==> config.mk <==
export PLATFORM = ihp-sg13g2
export DESIGN_NAME = fetch_stage
export DESIGN_NICKNAME = d
export VERILOG_FILES = /design/src/rtl/fetch_stage_pkg.sv /design/src/rtl/fetch_stage_pc_reg.sv /design/src/rtl/fetch_stage.sv
export SDC_FILE = /design/constraint.sdc
export NUM_CORES = 1
export LEC_CHECK = 0
export BUFFER_PORTS_ARGS = -buffer_cell sg13g2_buf_1
export CAP_MARGIN = 20
export CORE_MARGIN = 22
export CORE_UTILIZATION = 55
export DETAILED_ROUTE_END_ITERATION = 16
export PLACE_DENSITY = 0.95
export SYNTH_ARGS = -nofsm -noshare
export SYNTH_HDL_FRONTEND = slang
export SYNTH_HIERARCHICAL = 1
export SYNTH_SLANG_ARGS = --single-unit
export TNS_END_PERCENT = 20
==> constraint.sdc <==
create_clock -name clk -period 2 [get_ports clk]
set_input_delay 0.1 -clock clk [delete_from_list [all_inputs] [get_ports clk]]
set_output_delay 0.1 -clock clk [all_outputs]
set_load 0.005 [all_outputs]
==> src/rtl/fetch_stage_pkg.sv <==
// Shared fetch-stage constants (word width, NOP and HALT encodings) and the next-PC select type.
`ifndef WORD_LEN
`define WORD_LEN 16
`endif
`ifndef NOP_INSTR
`define NOP_INSTR 16'h0000
`endif
`ifndef OP_HALT
`define OP_HALT 4'b1111
`endif

package fetch_stage_pkg;
   localparam int WORD_W = `WORD_LEN;
   localparam logic [WORD_W-1:0] NOP_WORD = `NOP_INSTR;
   localparam logic [3:0] HALT_OPCODE = `OP_HALT;

   typedef enum logic [1:0] {
      PC_HOLD = 2'd0,
      PC_INC  = 2'd1,
      PC_LOAD = 2'd2
   } pc_sel_t;
endpackage

==> src/rtl/fetch_stage_pc_reg.sv <==
// Program counter register: synchronous reset, load, hold or modulo-2^WORD_W increment.
module fetch_stage_pc_reg
   import fetch_stage_pkg::*;
#(
   parameter logic [WORD_W-1:0] RESET_PC   = '0,
   parameter int                INSTR_STEP = 4
) (
   input  logic              clk,
   input  logic              rst,
   input  pc_sel_t           sel,
   input  logic [WORD_W-1:0] load_addr,
   output logic [WORD_W-1:0] pc
);
   localparam logic [WORD_W-1:0] STEP = WORD_W'(INSTR_STEP);

   always_ff @(posedge clk) begin
      if (rst) begin
         pc <= RESET_PC;
      end else begin
         case (sel)
            PC_LOAD: pc <= load_addr;
            PC_INC:  pc <= pc + STEP;
            default: pc <= pc;
         endcase
      end
   end
endmodule

==> src/rtl/fetch_stage.sv <==
// Instruction fetch: drives the PC to instruction memory and registers {pc, instruction} into IF/ID.
// Optional HALT detection is built when FETCH_HALT_EN is defined; otherwise halted is tied 0.
module fetch_stage
   import fetch_stage_pkg::*;
#(
   parameter logic [WORD_W-1:0] RESET_PC   = '0,
   parameter int                INSTR_STEP = 4
) (
   input  logic              clk,
   input  logic              rst,
   input  logic              freeze,
   input  logic              branch_taken,
   input  logic [WORD_W-1:0] branch_addr,
   input  logic              flush,
   input  logic [WORD_W-1:0] instruction,
   output logic [WORD_W-1:0] pc_out,
   output logic [WORD_W-1:0] if_id_pc,
   output logic [WORD_W-1:0] if_id_pc_next,
   output logic [WORD_W-1:0] if_id_instruction,
   output logic              if_id_valid,
   output logic              halted
);
   localparam logic [WORD_W-1:0] STEP = WORD_W'(INSTR_STEP);

   pc_sel_t pc_sel;
   logic    halt_now;
   logic    bubble;

`ifdef FETCH_HALT_EN
   // A HALT being captured this edge also stops the PC so it keeps pointing at the HALT.
   assign halt_now = !freeze && !flush && !branch_taken && !halted
                     && (instruction[WORD_W-1 -: 4] == HALT_OPCODE);

   always_ff @(posedge clk) begin
      if (rst || branch_taken) begin
         halted <= 1'b0;
      end else if (halt_now) begin
         halted <= 1'b1;
      end
   end
`else
   assign halt_now = 1'b0;
   assign halted   = 1'b0;
`endif

   always_comb begin
      pc_sel = PC_INC;
      if (branch_taken) begin
         pc_sel = PC_LOAD;
      end else if (freeze || halted || halt_now) begin
         pc_sel = PC_HOLD;
      end
   end

   fetch_stage_pc_reg #(
      .RESET_PC   (RESET_PC),
      .INSTR_STEP (INSTR_STEP)
   ) u_pc_reg (
      .clk       (clk),
      .rst       (rst),
      .sel       (pc_sel),
      .load_addr (branch_addr),
      .pc        (pc_out)
   );

   assign bubble = rst || branch_taken || flush;

   always_ff @(posedge clk) begin
      if (bubble) begin
         if_id_pc          <= '0;
         if_id_instruction <= NOP_WORD;
         if_id_valid       <= 1'b0;
      end else if (freeze) begin
         if_id_pc          <= if_id_pc;
         if_id_instruction <= if_id_instruction;
         if_id_valid       <= if_id_valid;
      end else if (halted) begin
         if_id_pc          <= '0;
         if_id_instruction <= NOP_WORD;
         if_id_valid       <= 1'b0;
      end else begin
         if_id_pc          <= pc_out;
         if_id_instruction <= instruction;
         if_id_valid       <= 1'b1;
      end
   end

   assign if_id_pc_next = if_id_pc + STEP;
endmodule

==> key figures <==
Synth
  – Mux contribution to synthesized area: 1.89%
  – Synth area leader: dfrbpq_1
  – Mapped Cells: between 300 and 400
  – Yosys warnings: 4
  – Top cell type's share of synthesized area: 49.9%
  – #FFs+latches synth: 49
  – Synth Cell Area: 4810 um^2
  – Post-synth top cells: dfrbpq_1, nand2_1, a21oi_1
  – Seq/Total Area, Yosys: about half
  – Post-synthesis compound-gate area fraction: approximately 11%
  – Top post-synthesis cells by area: dfrbpq_1, a21oi_1, nand2_1, nand2b_1, xnor2_1
  – Xor/xnor share of the synthesized area: 4.53%
  – Top-count cell post-synth: dfrbpq_1
  – Simple-gate share of the synthesized area: 26.9%
  – Netlist cell types: 32
  – Avg Inst Size Synth: 15.8 um^2
  – Dominant register cell in the synthesized netlist: dfrbpq_1
  – Largest family of logic cells by synthesized area: simple AND/OR/NAND/NOR gates

STA
  – Max-fanout violation count: 0
  – Fmax: 0.634 GHz
  – Final Cycle Share: 78.9%
  – Slew margin rel.: 80.6%
  – Final slew viol count: 0
  – RSZ-0062 raised after global routing: false
  – Setup tns final: 0 ns
  – Slew of the pin with the lowest slew margin: 0.488 ns
  – Final worst path period need: about 1.6 ns
  – Final setup fails: 0
  – Final hold viol count: 0
  – Post-Route Skew: 0.00489 ns

Floorplan
  – Die H: 138 um
  – Ports: between 100 and 150
  – # Taps: 0
  – Initial core utilization: 57.0%
  – Die Wd: between 100 and 150 um
  – FP Rows: 24
  – Core Box Area: about 8400 um^2
  – Die Area: 18900 um^2

Clocking
  – Clock root cell: buf_4
  – Post-CTS Setup Bufs: 0
  – Post-CTS Hold Buffers: 0
  – TritonCTS buffer count: 9
  – Clk buf depth: 2
  – Post_cts resized: 0
  – Worst-skew pair later-pin latency: ~0.23 ns
  – CTS H-Tree Depth: 3
  – Num Clock Sinks: 49
  – Clock Pin Slew Worst Setup and Hold Paths: 0.05 ns
  – CTS tree: built

Setup path
  – Reg2reg setup slack: just over 0.6 ns
  – Worst Setup Start Kind: flip-flop
  – Setup crit end kind: output port
  – Crit Path Max Fanout: 8
  – Setup crit end: if_id_pc_next[15]
  – Critical path class: flip-flop to output port
  – FF-to-FF Start: u_pc_reg/pc[3]$_SDFFE_PP0P_
  – Cell count of the worst reg-to-reg path: 4
  – Required @ worst endpoint: 1.90 ns
  – Reg-to-reg endpoint: u_pc_reg/pc[6]$_SDFFE_PP0P_
  – Worst setup path startpoint: if_id_pc[2]$_SDFFE_PP0N_
  – CP arrival: 1.48 ns

Pwr
  – Power density cells: ~320 nW/um^2
  – Max IR drop VDD: 3.84 mV
  – Leak Pwr: approximately 180 nW

Drt
  – Drt total wl: 11000 um
  – Detailed router's first-iteration violation count: 178
  – DR WL/cell: 23.5 um
  – First-pass DRT Iterations: 4
  – Antenna Nets Post-Route: 0
  – Via density: ~5.5
  – Vias: 2587
  – Post-route DRC: 0

Placed design
  – Post-DP Area: between 5000 and 6000 um^2
  – GPL Wtd Cong: 0.561
  – Port Buf Inserts: 101
  – HPWL after DPL: 9120 um
  – Placed instance count: 453

Layout
  – Area occupied by multi-input gates: 2150 um^2
  – Reg area: 2400 um^2
  – Area grow syn2layout: 25.6%
  – NumNets Final: 501
  – Cell area after layout: 6050 um^2
  – N_diodes: 0
  – Share of cells above drive strength 1: 3.20%
  – Fillers: 401
  – Non-filler cells, final: 469

Global route
  – GRT Total Usage: between 8 and 9%
  – Remaining global-route overflow: 0
  – Initial antenna violation count: 0
  – Global-route wire length before repair: between 15000 and 20000 um
  – Pin count of the biggest net entering global routing: 9
  – Vias in the first global route: 2554

Outcome
  – Status: completed

Worst hold path
  – Worst hold path type: input port to flip-flop

Flow run
  – Max Cap Violations: 0
[worst min path at each step]
stage,startpoint,endpoint,depth (start not counted)
finish,branch_addr[1],u_pc_reg/pc[1]$_SDFFE_PP0P_,3
floorplan,branch_addr[0],u_pc_reg/pc[0]$_SDFFE_PP0P_,2
global placement,branch_addr[1],u_pc_reg/pc[1]$_SDFFE_PP0P_,3
global route,branch_addr[1],u_pc_reg/pc[1]$_SDFFE_PP0P_,3
detailed placement,branch_addr[0],u_pc_reg/pc[0]$_SDFFE_PP0P_,3
CTS,branch_addr[0],u_pc_reg/pc[0]$_SDFFE_PP0P_,3
[cell usage in the layout, fill, tap and decap left out]
cell type,n
buf_1,123
dfrbpq_1,49
tiehi,49
nand2_1,45
a21oi_1,44
nand2b_1,35
inv_1,20
xnor2_1,11
nor2_1,10
nor3_1,9
buf_4,9
nand4_1,7
nand3_1,6
nand3b_1,6
nor4_1,5
a22oi_1,5
mux2_1,5
xor2_1,4
and4_1,4
nor2b_1,4
o21ai_1,4
nor3_2,2
a221oi_1,2
and2_1,2
nor4_2,2
or3_1,1
tielo,1
nand2_2,1
or2_1,1
a21oi_2,1
or4_1,1
a21o_1,1
[area by class of cell]
| cell class | instances | area share, % |
|---|---|---|
| flip-flops and latches | 49 | 39.7 |
| clock buffers | 9 | 2.16 |
| tie cells | 50 | 6.00 |
| clock inverters | 7 | 0.630 |
| multi-input cells | 218 | 35.6 |
| repair buffers | 123 | 14.8 |
| inverters | 13 | 1.17 |
[power by group]
part	switching [mW]	total, mW	internal (mW)
combinational	0.0796	0.141	0.0618
sequential	0.0249	1.38	1.35
clock	0.222	0.398	0.176
total	0.326	1.92	1.59
[metal layers]
layer / vias to the layer above / global-route usage [%] / wire [um]
Metal1: 1343 / - / -
Metal2: 1159 / 21.7 / 6050
Metal5: - / 0 / 0
Metal3: 85 / 11.9 / 4570
Metal4: 0 / 0.0244 / 416
[logic make-up after synthesis]
group                  count (synthesis)
AND/OR/NAND/NOR                      141
AO/OA/AOI/OAI                         57
other                                  3
multiplexers                           5
buffers and inverters                 35
flip-flops                            49
XOR/XNOR                              15
[per-stage QoR]
step,hold slack (ns),utilization (%),setup slack (ns),power (mW)
3_5_place_dp,0.274,69.6,0.482,1.54
4_1_cts,0.0288,71.6,0.438,1.93
6_report,0.0339,71.6,0.422,1.92
3_3_place_gp,0.269,69.6,0.545,1.53
5_1_grt,0.0132,71.6,0.344,1.98
2_1_floorplan,0.206,-,0.803,1.48
[registers in the layout, indices dropped and copies added, names as in the netlist]
name               cells
if_id_instruction     16
if_id_pc              16
u_pc_reg/pc           16
if_id_valid            1
[critical path: stages (launching register included)]
cell	delay, ns
dfrbpq_1	0.28
nand4_1	0.47
nor4_1	0.26
xor2_1	0.15
buf_1	0.09
No activity file was read; power rests on OpenSTA's default activity.
